## src/rtl/node_calc_pkg.sv

```systemverilog
// Shared definitions for the neuron compute node: default widths,
// the Q12.4 sample type and the fixed-point reference constants.
package node_calc_pkg;

  localparam int DEF_DATA_W   = 16;
  localparam int DEF_FRAC_W   = 4;
  localparam int DEF_N_INPUTS = 10;
  localparam int DEF_ACC_W    = 32;

  typedef logic signed [15:0] q12_4_t;

  localparam q12_4_t Q_ONE = 16'sh0010;
  localparam q12_4_t Q_MAX = 16'sh7FFF;
  localparam q12_4_t Q_MIN = 16'sh8000;

endpackage

```

## src/rtl/node_mac.sv

```systemverilog
// Combinational Q12.4 multiply: full-width product, rescaled by an
// arithmetic shift (floor), then sign-extended to the accumulator width.
module node_mac
  import node_calc_pkg::*;
#(
  parameter int DATA_W = DEF_DATA_W,
  parameter int FRAC_W = DEF_FRAC_W,
  parameter int ACC_W  = DEF_ACC_W
) (
  input  logic signed [DATA_W-1:0] value,
  input  logic signed [DATA_W-1:0] weight,
  output logic signed [ACC_W-1:0]  prod_scaled
);

  logic signed [2*DATA_W-1:0] prod;
  logic signed [2*DATA_W-1:0] prod_shift;

  // Multiply, drop the extra fractional bits toward -inf, resize to ACC_W.
  always_comb begin
    prod        = value * weight;
    prod_shift  = prod >>> FRAC_W;
    prod_scaled = ACC_W'(prod_shift);
  end

endmodule

```

## src/rtl/node_calculator.sv

```systemverilog
// Single-neuron node: accumulates N_INPUTS scaled products per frame and
// registers relu(sat(sum)) on the edge that consumes the last pair.
module node_calculator
  import node_calc_pkg::*;
#(
  parameter int DATA_W   = DEF_DATA_W,
  parameter int FRAC_W   = DEF_FRAC_W,
  parameter int N_INPUTS = DEF_N_INPUTS,
  parameter int ACC_W    = DEF_ACC_W
) (
  input  logic                     clk,
  input  logic                     reset,
  input  logic signed [DATA_W-1:0] value,
  input  logic signed [DATA_W-1:0] weight,
  output logic signed [DATA_W-1:0] out,
  output logic                     out_valid
);

  localparam int CNT_W = (N_INPUTS > 1) ? $clog2(N_INPUTS) : 1;
  localparam logic [CNT_W-1:0] LAST_IDX = CNT_W'(N_INPUTS - 1);
  localparam logic signed [ACC_W-1:0] SAT_HI = ACC_W'((64'sd1 <<< (DATA_W - 1)) - 64'sd1);
  localparam logic signed [ACC_W-1:0] SAT_LO = ~SAT_HI;

  // Clamp the wide sum into the representable DATA_W range.
  function automatic logic signed [DATA_W-1:0] sat(input logic signed [ACC_W-1:0] s);
    if (s > SAT_HI)      return DATA_W'(SAT_HI);
    else if (s < SAT_LO) return DATA_W'(SAT_LO);
    else                 return DATA_W'(s);
  endfunction

  // Negative activations are forced to zero.
  function automatic logic signed [DATA_W-1:0] relu(input logic signed [DATA_W-1:0] x);
    return x[DATA_W-1] ? '0 : x;
  endfunction

  logic signed [ACC_W-1:0]  prod_scaled;
  logic signed [ACC_W-1:0]  acc_p0;
  logic signed [ACC_W-1:0]  sum;
  logic signed [DATA_W-1:0] res;
  logic [CNT_W-1:0]         cnt_p0;

  node_mac #(
    .DATA_W (DATA_W),
    .FRAC_W (FRAC_W),
    .ACC_W  (ACC_W)
  ) u_mac (
    .value       (value),
    .weight      (weight),
    .prod_scaled (prod_scaled)
  );

  // Running sum including the pair presented this cycle, and its output form.
  always_comb begin
    sum = acc_p0 + prod_scaled;
    res = relu(sat(sum));
  end

  // ---- stage p0: accumulate; at frame end load the result and restart ----
  // Frame sequencing: accumulate until the last pair, then publish and clear.
  always_ff @(posedge clk or negedge reset) begin
    if (!reset) begin
      acc_p0    <= '0;
      cnt_p0    <= '0;
      out       <= '0;
      out_valid <= 1'b0;
    end else if (cnt_p0 == LAST_IDX) begin
      out       <= res;
      out_valid <= 1'b1;
      acc_p0    <= '0;
      cnt_p0    <= '0;
    end else begin
      acc_p0    <= sum;
      cnt_p0    <= cnt_p0 + 1'b1;
      out_valid <= 1'b0;
    end
  end

endmodule

```

## config.mk

```make
export PLATFORM = asap7
export DESIGN_NAME = node_calculator
export DESIGN_NICKNAME = d
export VERILOG_FILES = /design/src/rtl/node_calc_pkg.sv /design/src/rtl/node_mac.sv /design/src/rtl/node_calculator.sv
export SDC_FILE = /design/constraint.sdc
export NUM_CORES = 1
export LEC_CHECK = 0
export BUFFER_PORTS_ARGS = -buffer_cell BUFx2_ASAP7_75t_R
export CAP_MARGIN = 20
export CORE_ASPECT_RATIO = 1.1
export CORE_MARGIN = 1.5
export CORE_UTILIZATION = 55
export CORNER = TC
export DETAILED_ROUTE_END_ITERATION = 6
export MAX_ROUTING_LAYER = M5
export PLACE_DENSITY = 0.82
export REMOVE_ABC_BUFFERS = 1
export SLEW_MARGIN = 25
export SYNTH_ARGS = -nofsm -noshare
export SYNTH_HDL_FRONTEND = slang
export SYNTH_SLANG_ARGS = --single-unit
```

## constraint.sdc

```tcl
# times in ps, capacitances in fF
create_clock -name clk -period 1550 [get_ports clk]
set_input_delay 232.5 -clock clk [delete_from_list [all_inputs] [get_ports clk]]
set_output_delay 232.5 -clock clk [all_outputs]
set_load 0.5 [all_outputs]
```

==> results of run 1 <==
[cells in the mapped netlist (all sizes together)]
| master | number | share of area (%) |
|---|---|---|
| OA22 | 2 | 0.13 |
| OR3 | 50 | 2.0 |
| AND3 | 52 | 2.0 |
| TIEHI | 1 | 0.020 |
| AOI22 | 3 | 0.20 |
| TIELO | 1 | 0.020 |
| AO32 | 4 | 0.21 |
| DFFASRHQN | 52 | 8.8 |
| AOI21 | 26 | 1.4 |
| AND2 | 279 | 11 |
| NOR2 | 99 | 3.9 |
| OR2 | 30 | 1.2 |
| AO21 | 56 | 2.2 |
| NAND2 | 79 | 3.1 |
| XOR2 | 71 | 5.1 |
| OAI22 | 4 | 0.26 |
| NOR3 | 8 | 0.57 |
| AOI221 | 19 | 1.7 |
| XNOR2 | 122 | 8.8 |
| INV | 433 | 8.5 |
| AO31 | 3 | 0.31 |
| AO221 | 5 | 0.33 |
| AO211 | 10 | 1.0 |
| OA31 | 4 | 0.39 |
| OR5 | 4 | 0.21 |
| OA211 | 26 | 1.4 |
| AOI211 | 13 | 1.0 |
| OR4 | 22 | 1.0 |
| AND5 | 13 | 0.84 |
| BUF | 89 | 3.1 |
| FA | 234 | 21 |
| OAI21 | 21 | 1.1 |
| AO22 | 8 | 0.47 |
| OA21 | 32 | 1.5 |
| AND4 | 30 | 1.4 |
| MAJ | 57 | 3.3 |
| NAND3 | 3 | 0.27 |
[cell type report]
cell class / instances / area share [%]
Clock buffer: 5 / 0.222
Timing Repair Buffer: 72 / 2.53
Sequential cell: 52 / 8.57
Tie cell: 53 / 1.01
Inverter: 433 / 8.23
Clock inverter: 3 / 0.228
Tap cell: 154 / 1.95
Multi-Input combinational cell: 1389 / 77.3
[per-layer routing]
layer  vias to the layer above  share of wire [%]  GRT usage, %
M7                           -                  0             -
M6                           0                  0             -
M5                           0                1.4          1.27
M4                          60                8.1         0.998
M3                         810                 54          20.0
M2                        8653                 37          21.8
M1                        5627                  -             -
[kinds of logic (layout without fill, tap and decap cells)]
kind of cell / Yosys count / in the layout
AOI/OAI and AO/OA: 236 / 236
other: 2 / 53
xor gates and xnor gates: 193 / 193
buffers and inverters: 522 / 513
adders and majority gates: 291 / 291
DFF: 52 / 52
and+or+nand+nor: 669 / 669
[worst min path at each step]
stage	cells after the start	end
2_1_floorplan	0	cnt_p0[0]
5_1_grt	0	cnt_p0[0]
3_5_place_dp	0	cnt_p0[0]
3_3_place_gp	0	cnt_p0[0]
4_1_cts	0	cnt_p0[0]
6_report	0	cnt_p0[0]
[flip-flops by register name, indices dropped and copies added, names as in the netlist]
signal,cells
acc_p0,32
out,15
cnt_p0,4
out_valid,1
[placed cells by master (no fill, tap or decap), types with 26 or more instances in the layout]
| cell | n |
|---|---|
| AND2x2 | 278 |
| AND3x1 | 50 |
| AND4x1 | 28 |
| AO21x1 | 55 |
| AOI21x1 | 26 |
| BUFx2 | 49 |
| DFFASRHQNx1 | 52 |
| FAx1 | 234 |
| INVx1 | 433 |
| MAJx2 | 57 |
| NAND2x1 | 79 |
| NOR2x1 | 99 |
| OA211x2 | 26 |
| OA21x2 | 32 |
| OR2x2 | 30 |
| OR3x1 | 50 |
| TIEHIx1 | 52 |
| XNOR2x2 | 120 |
| XOR2x2 | 71 |
[critical path: cells and delay by family]
kind / cells / cell delay (ps)
simple gates: 13 / 449
fa+ha+maj: 8 / 383
buf+inv: 5 / 106
compound gates: 11 / 310
xor+xnor: 2 / 56
[metrics by stage]
step,worst slack (ps),hold slack (ps),instances
6_report,54.3,62.0,2161
5_1_grt,6.39,63.5,2161
3_5_place_dp,-13.2,60.6,2151
2_1_floorplan,-63.2,56.0,1927
4_1_cts,56.7,61.6,2159
3_3_place_gp,15.1,57.4,2151
==> flow_metrics.env, run 1 <==
export IMPL_outcome="completed"
export IMPL_fin_area_um2=230
export IMPL_min_delay_start="cnt_p0[0]"
export IMPL_drv_slew=0
export IMPL_synth_cells=1965
export IMPL_place_hpwl_um=3460
export IMPL_die_w_um=22.2
export IMPL_rsz0062_at_grt="no"
export IMPL_io_pins=51
export IMPL_cts_setup_buffers=0
export IMPL_slew_headroom_pct=29.8
export IMPL_timing_critical_path_arrival_ps=1549
export IMPL_antenna_diode_count=0
export IMPL_drt_wl_total_um=3950
export IMPL_grt_max_degree=53
export IMPL_drc_errors=0
export IMPL_fin_crit_sh_pct=96.5
export IMPL_routedLengthm2_um=1450
export IMPL_ys_types=48
export IMPL_crit_top_cell="FAx1"
export IMPL_wl_m4_um=319
export IMPL_syn_area_um2=223
export IMPL_postRouteAntennaNets=0
export IMPL_dr_wl_m3_um=2120
export IMPL_rrSetupSlack_ps=714
export IMPL_hold_buffers=0
export IMPL_drive_gt1_share_pct=36.0
export IMPL_critical_path_max_stage_delay_ps=87
export IMPL_clockBufferDepth=2
export IMPL_reg2reg_depth=24
export IMPL_synth_adder_area_share_pct=24.7
export IMPL_layout_nets=2274
export IMPL_synth_compound_area_share_pct=13.6
export IMPL_ctsResizeCount=0
export IMPL_fmax_ghz=0.669
export IMPL_cap_viol_max_count=0
export IMPL_multi_input_area_um2=178
export IMPL_critPathRequiredTime_ps=1603
export IMPL_h_tree_depth=2
export IMPL_placed_cell_area_um2=229
export IMPL_synth_simple_area_share_pct=27.4
export IMPL_seq_area_frac_synth_pct=8.82
export IMPL_setup_violations=0
export IMPL_nFillCells=2032
export IMPL_root_buffer="BUFx4"
export IMPL_postLayoutCoreUtil_pct=57.7
export IMPL_cts_tree="done"
export IMPL_synthXorXnorAreaFrac_pct=13.9
export IMPL_cts_sinks=52
export IMPL_insertion_delay_ps=63
export IMPL_register_area_um2=19.7
export IMPL_cp_slowest_cell="FAx1"
export IMPL_grtUsageTotal_pct=11.9
export IMPL_r2r_start="acc_p0[0]"
export IMPL_dr_pass1_iters=4
export IMPL_endpoint="out[3]"
export IMPL_rows=77
export IMPL_min_path_type="reg2reg"
export IMPL_num_vias=15200
export IMPL_ys_ff_latch=52
export IMPL_dieArea_um2=536
export IMPL_skew_ps=6.11
export IMPL_io_buffers=49
export IMPL_syn2layout_area_growth_pct=2.95
export IMPL_r2r_end="out[3]"
export IMPL_clk_pin_slew_ps=33
export IMPL_worstSetupStartpoint="weight[2]"
export IMPL_max_slew_worst_pin_slew_ps=225
export IMPL_coreArea_um2=399
export IMPL_grt_ovfl_total=0
export IMPL_via_per_inst=7.01
export IMPL_wl_per_cell_um=1.83
export IMPL_syn_area_per_cell_um2=0.114
export IMPL_cp_max_fo=15
export IMPL_die_h_um=24.1
export IMPL_yosys_warnings=1
export IMPL_grt_pass1_wl_um=6780
export IMPL_worstSetupPathType="in2reg"
export IMPL_hold_viol=0
export IMPL_grt_pass1_vias=14900
export IMPL_cp_start_kind="input port"
export IMPL_finalCriticalPeriod_ps=1496
export IMPL_worstSetupEndpointType="flip-flop"
export IMPL_setup_tns_ps=0
export IMPL_cts_buffers_inserted=5
export IMPL_place_gp_congestion=0.642
export IMPL_first_iter_violations=362
export IMPL_initial_core_util_pct=56.1
export IMPL_synth_comb_area_leader="simple AND/OR/NAND/NOR gates"
Power of run 1 is left out: the tool's default activity adds up to more than one toggle a clock period on the data nets, which glitch-free logic cannot reach.
==> inputs of run 2 (changes only) <==
--- a/config.mk
+++ b/config.mk
@@ -11,6 +11,7 @@
 export CORE_MARGIN = 1.5
 export CORE_UTILIZATION = 55
 export CORNER = TC
+export CTS_BUF_LIST = BUFx2_ASAP7_75t_R
 export DETAILED_ROUTE_END_ITERATION = 6
 export MAX_ROUTING_LAYER = M5
 export PLACE_DENSITY = 0.82
==> run 2 against run 1 <==
Critical path depth did not move. Largest cell class unchanged. Critical endpoint is now out[9]. Highest routed layer unchanged. Clock skew increased by 0.91 ps. Sequential share of layout area hardly changed. Core utilization is essentially flat. Global-route usage about the same.
==> flow_metrics.env, run 2 (synthesis gave the netlist of run 1 again) <==
export IMPL_outcome="completed"
export IMPL_die_h_um=24.1
export IMPL_initial_core_util_pct=56.1
export IMPL_setup_violations=0
export IMPL_place_gp_congestion=0.642
export IMPL_postLayoutCoreUtil_pct=57.7
export IMPL_crit_top_cell="FAx1"
export IMPL_max_slew_worst_pin_slew_ps=225
export IMPL_cp_num_buf_inv=5
export IMPL_reg2reg_depth=24
export IMPL_root_buffer="BUFx2"
export IMPL_rows=77
export IMPL_place_inst=2151
export IMPL_dieArea_um2=536
export IMPL_dr_pass1_iters=4
export IMPL_drv_slew=0
export IMPL_io_buffers=49
export IMPL_io_pins=51
export IMPL_mostFrequentLayoutCell="INVx1"
export IMPL_skew_ps=7.02
export IMPL_cap_viol_max_count=0
export IMPL_worstSetupPathType="in2reg"
export IMPL_cp_max_fo=15
export IMPL_fin_crit_sh_pct=96.4
export IMPL_wl_per_cell_um=1.82
export IMPL_min_path_cells=0
export IMPL_clockBufferDepth=2
export IMPL_grtUsageTotal_pct=11.9
export IMPL_cts_sinks=52
export IMPL_fmax_ghz=0.670
export IMPL_grt_ovfl_total=0
export IMPL_finalCriticalPeriod_ps=1494
export IMPL_place_hpwl_um=3460
export IMPL_via_per_inst=7.00
export IMPL_syn2layout_area_growth_pct=2.88
export IMPL_cp_start_kind="input port"
export IMPL_h_tree_depth=2
export IMPL_antenna_diode_count=0
export IMPL_slew_headroom_pct=29.8
export IMPL_timing_critical_path_arrival_ps=1548
export IMPL_fin_cells=2161
export IMPL_postRouteAntennaNets=0
export IMPL_worstSetupEndpointType="flip-flop"
export IMPL_grt_pass1_vias=14900
export IMPL_num_vias=15100
export IMPL_die_w_um=22.2
export IMPL_layout_common_cells="433 x INVx1, 278 x AND2x2, 234 x FAx1"
export IMPL_critical_path_max_stage_delay_ps=87
export IMPL_cts_tree="done"
export IMPL_rrSetupSlack_ps=711
export IMPL_coreArea_um2=399
export IMPL_top_register="acc_p0"
export IMPL_drt_wl_total_um=3940
export IMPL_cts_setup_buffers=0
export IMPL_clk_pin_slew_ps=54
export IMPL_holdPathEnd="cnt_p0[0]"
export IMPL_hold_buffers=0
export IMPL_min_delay_start="cnt_p0[0]"
export IMPL_min_path_type="reg2reg"
export IMPL_first_iter_violations=352
export IMPL_drive_gt1_share_pct=36.0
export IMPL_drc_errors=0
export IMPL_cts_buffers_inserted=5
export IMPL_grt_max_degree=53
export IMPL_r2r_end="out[5]"
export IMPL_insertion_delay_ps=63
export IMPL_rsz0062_at_grt="no"
export IMPL_ctsResizeCount=0
export IMPL_grt_pass1_wl_um=6780
export IMPL_largest_reg_flops=32
export IMPL_critical_path_top_delay_family="simple AND/OR/NAND/NOR gates"
export IMPL_r2r_start="acc_p0[0]"
export IMPL_layout_nets=2274
export IMPL_cp_slowest_cell="FAx1"
export IMPL_top_regs="acc_p0 x32, out x15, cnt_p0 x4"
export IMPL_hold_viol=0
export IMPL_critPathRequiredTime_ps=1604
run 2: changes by cell type in the layout (fill, tap and decap cells not counted):
cell / delta
BUFx2: +5
BUFx4: -5
run 2: how the worst max path moves through the flow:
stage	startpoint	endpoint	slack [ps]	cells after the start
2_1_floorplan	weight[2]	out[0]	-63	31
3_3_place_gp	weight[2]	out[1]	15	39
3_5_place_dp	weight[2]	out[5]	-13	39
4_1_cts	weight[2]	out[5]	60	39
5_1_grt	weight[2]	out[10]	11	39
6_report	weight[2]	out[9]	56	39
run 2: metal layers:
| layer | wire length [um] | track usage, % |
|---|---|---|
| M2 | 1440 | 21.8 |
| M7 | 0 | - |
| M6 | 0 | - |
| M5 | 59 | 1.17 |
| M3 | 2110 | 20.0 |
| M4 | 325 | 0.976 |
run 2: worst register-to-register path, delay by kind of cell (launching register included):
kind                       cells  stage delay [ps]
and+or+nand+nor                9              332
adders and majority gates      6              191
AOI/OAI and AO/OA              6              169
DFF                            1               76
buffers and inverters          2               41
xor gates and xnor gates       1               24
run 2: through the flow:
stage / setup slack (ps) / cell area, um2 / hold slack [ps] / setup TNS, ps
floorplan: -63.2 / 219 / 56.0 / -944
global placement: 15.1 / 229 / 57.4 / 0
detailed placement: -13.2 / 229 / 60.6 / -162
CTS: 60.0 / 229 / 61.2 / 0
global route: 10.8 / 230 / 63.4 / 0
finish: 56.4 / 230 / 61.7 / 0
run 2: cell type report:
cell class / instances / area (um2)
clock buffers: 5 / 0.365
fillers: 2036 / 169
tie cells: 53 / 2.32
clock inverters: 3 / 0.525
inverters: 433 / 18.9
repair buffers: 72 / 5.82
multi-input cells: 1389 / 178
well taps: 154 / 4.49
flip-flops and latches: 52 / 19.7
Power of run 2 is left out for the same reason.
==> inputs of run 3 (changes only) <==
--- a/config.mk
+++ b/config.mk
@@ -5,13 +5,13 @@
 export SDC_FILE = /design/constraint.sdc
 export NUM_CORES = 1
 export LEC_CHECK = 0
+export ABC_AREA = 1
 export BUFFER_PORTS_ARGS = -buffer_cell BUFx2_ASAP7_75t_R
 export CAP_MARGIN = 20
 export CORE_ASPECT_RATIO = 1.1
 export CORE_MARGIN = 1.5
 export CORE_UTILIZATION = 55
 export CORNER = TC
-export CTS_BUF_LIST = BUFx2_ASAP7_75t_R
 export DETAILED_ROUTE_END_ITERATION = 6
 export MAX_ROUTING_LAYER = M5
 export PLACE_DENSITY = 0.82
==> run 3 against run 2 <==
Critical path depth fell by 3. Worst setup slack improved by 140 ps. Core utilization fell by 0.41 points. Clock skew fell by 2.3 ps. First-iteration DRC count fell by 30%. Final area fell by 1.8%. Non-clock buffer count fell by 18. Sequential cell count did not move. Critical path type unchanged. Register-to-register slack improved by 140 ps.
==> flow_metrics.env, run 3 <==
export IMPL_cp_max_fo=19
export IMPL_min_path_type="reg2reg"
export IMPL_drc_errors=0
export IMPL_async_reset_ff_share_pct=100
export IMPL_cts_tree="done"
export IMPL_cts_sinks=52
export IMPL_clockBufferDepth=2
export IMPL_synth_ff_type="DFFASRHQNx1"
export IMPL_drive_gt1_share_pct=25.8
export IMPL_max_slew_worst_pin_slew_ps=204
export IMPL_setup_violations=0
export IMPL_grt_pass1_wl_um=6490
export IMPL_critPathRequiredTime_ps=1591
export IMPL_clk_pin_slew_ps=32
export IMPL_synth_most_common_cell="INVx1"
export IMPL_outcome="completed"
export IMPL_dr_wl_m3_um=1980
export IMPL_syn_area_um2=219
export IMPL_top_regs="acc_p0 x32, out x15, cnt_p0 x4"
export IMPL_die_h_um=23.9
export IMPL_rows=77
export IMPL_via_per_inst=6.50
export IMPL_wl_per_cell_um=1.66
export IMPL_layout_nets=2334
export IMPL_synth_area_top_cells="FAx1 22%, AND2x2 12%, INVx1 11%, XOR2x2 9.3%, DFFASRHQNx1 9.0%"
export IMPL_ctsResizeCount=0
export IMPL_io_pins=51
export IMPL_ys_types=40
export IMPL_fin_cells=2221
export IMPL_worstSetupEndpointType="flip-flop"
export IMPL_cts_buffers_inserted=5
export IMPL_wl_m4_um=304
export IMPL_timing_critical_path_arrival_ps=1398
export IMPL_ys_ff_latch=52
export IMPL_place_gp_congestion=0.628
export IMPL_postRouteAntennaNets=0
export IMPL_place_inst=2211
export IMPL_dr_pass1_iters=4
export IMPL_hold_viol=0
export IMPL_h_tree_depth=2
export IMPL_worstSetupPathType="in2reg"
export IMPL_synth_top_area_share_pct=21.8
export IMPL_slew_headroom_pct=36.4
export IMPL_layout_common_cells="530 x INVx1, 294 x AND2x2, 234 x FAx1"
export IMPL_grt_pass1_vias=14400
export IMPL_cts_setup_buffers=0
export IMPL_root_buffer="BUFx4"
export IMPL_critical_path_max_stage_delay_ps=103
export IMPL_yosys_area_top_type="FAx1"
export IMPL_cp_slowest_cell="FAx1"
export IMPL_setup_tns_ps=0
export IMPL_yosys_warnings=1
export IMPL_postLayoutCoreUtil_pct=57.3
export IMPL_initial_core_util_pct=55.5
export IMPL_synthTopCellsByCount="530 x INVx1, 294 x AND2x2, 234 x FAx1"
export IMPL_insertion_delay_ps=61
export IMPL_first_iter_violations=246
export IMPL_seq_area_frac_synth_pct=9.01
export IMPL_rsz0062_at_grt="no"
export IMPL_drt_wl_total_um=3680
export IMPL_num_vias=14400
export IMPL_routedLengthm2_um=1320
export IMPL_die_w_um=22.0
export IMPL_grt_ovfl_total=0
export IMPL_largest_reg_flops=32
export IMPL_grt_max_degree=53
export IMPL_syn2layout_area_growth_pct=3.20
export IMPL_nFillCells=2016
export IMPL_coreArea_um2=394
export IMPL_dieArea_um2=526
export IMPL_syn_area_per_cell_um2=0.109
export IMPL_fmax_ghz=0.737
export IMPL_antenna_diode_count=0
export IMPL_grtUsageTotal_pct=11.7
export IMPL_fin_crit_sh_pct=87.6
export IMPL_place_hpwl_um=3350
export IMPL_cp_start_kind="input port"
export IMPL_finalCriticalPeriod_ps=1357
export IMPL_cap_viol_max_count=0
export IMPL_top_register="acc_p0"
export IMPL_drv_slew=0
export IMPL_mostFrequentLayoutCell="INVx1"
export IMPL_hold_buffers=0
export IMPL_skew_ps=4.74
export IMPL_synth_cells=2014
export IMPL_io_buffers=49
[run 3: layer usage]
layer | GRT usage [%] | vias to the layer above | part of all wire, %
M1 | - | 5453 | -
M2 | 21.0 | 8174 | 36
M3 | 19.9 | 759 | 54
M4 | 0.810 | 50 | 8.3
M5 | 1.36 | 0 | 2.0
M6 | - | 0 | 0
M7 | - | - | 0
[run 3: metrics by stage]
stage / instance area, um2 / hold WS [ps] / setup WS [ps]
finish: 226 / 54.1 / 193
CTS: 225 / 54.5 / 193
detailed placement: 224 / 54.0 / 125
global placement: 224 / 54.1 / 153
floorplan: 216 / 51.8 / 262
global route: 226 / 56.4 / 137
[run 3: area by class of cell]
class	instances	area, um2	share of cell area, %
clock buffers	5	0.510	0.226
well taps	154	4.49	1.99
tie cells	53	2.32	1.03
inverters	534	23.5	10.4
flip-flops and latches	52	19.7	8.73
repair buffers	54	4.39	1.94
clock inverters	3	0.525	0.233
multi-input cells	1366	170	75.5
[run 3: worst max-delay path: cells and delay by family]
| family | cells | cell delay, ps |
|---|---|---|
| AOI/OAI and AO/OA | 10 | 245 |
| buffers and inverters | 8 | 193 |
| xor gates and xnor gates | 3 | 94 |
| adders and majority gates | 7 | 444 |
| and+or+nand+nor | 8 | 179 |
[run 3: cell families after synthesis]
family	count (synthesis)	share of synthesized area (%)
DFF	52	9.01
xor gates and xnor gates	145	10.7
buffers and inverters	594	13.1
other	2	0.0400
adders and majority gates	239	22.1
AOI/OAI and AO/OA	287	14.5
and+or+nand+nor	695	30.6
[run 3: final timing paths]
| path | start | end | slack, ps | depth (start not counted) |
|---|---|---|---|---|
| setup / recovery | weight[3] | out[7] | 193 | 36 |
| setup reg to reg | acc_p0[0] | out[1] | 849 | 27 |
| min in group asynchronous | reset | acc_p0[26] | 171 | 1 |
| max in group asynchronous | reset | acc_p0[6] | 1283 | 3 |
| hold / removal | cnt_p0[0] | cnt_p0[0] | 54 | 0 |
| hold reg to reg | cnt_p0[0] | cnt_p0[0] | 54 | 0 |
Power of run 3 is left out for the same reason.
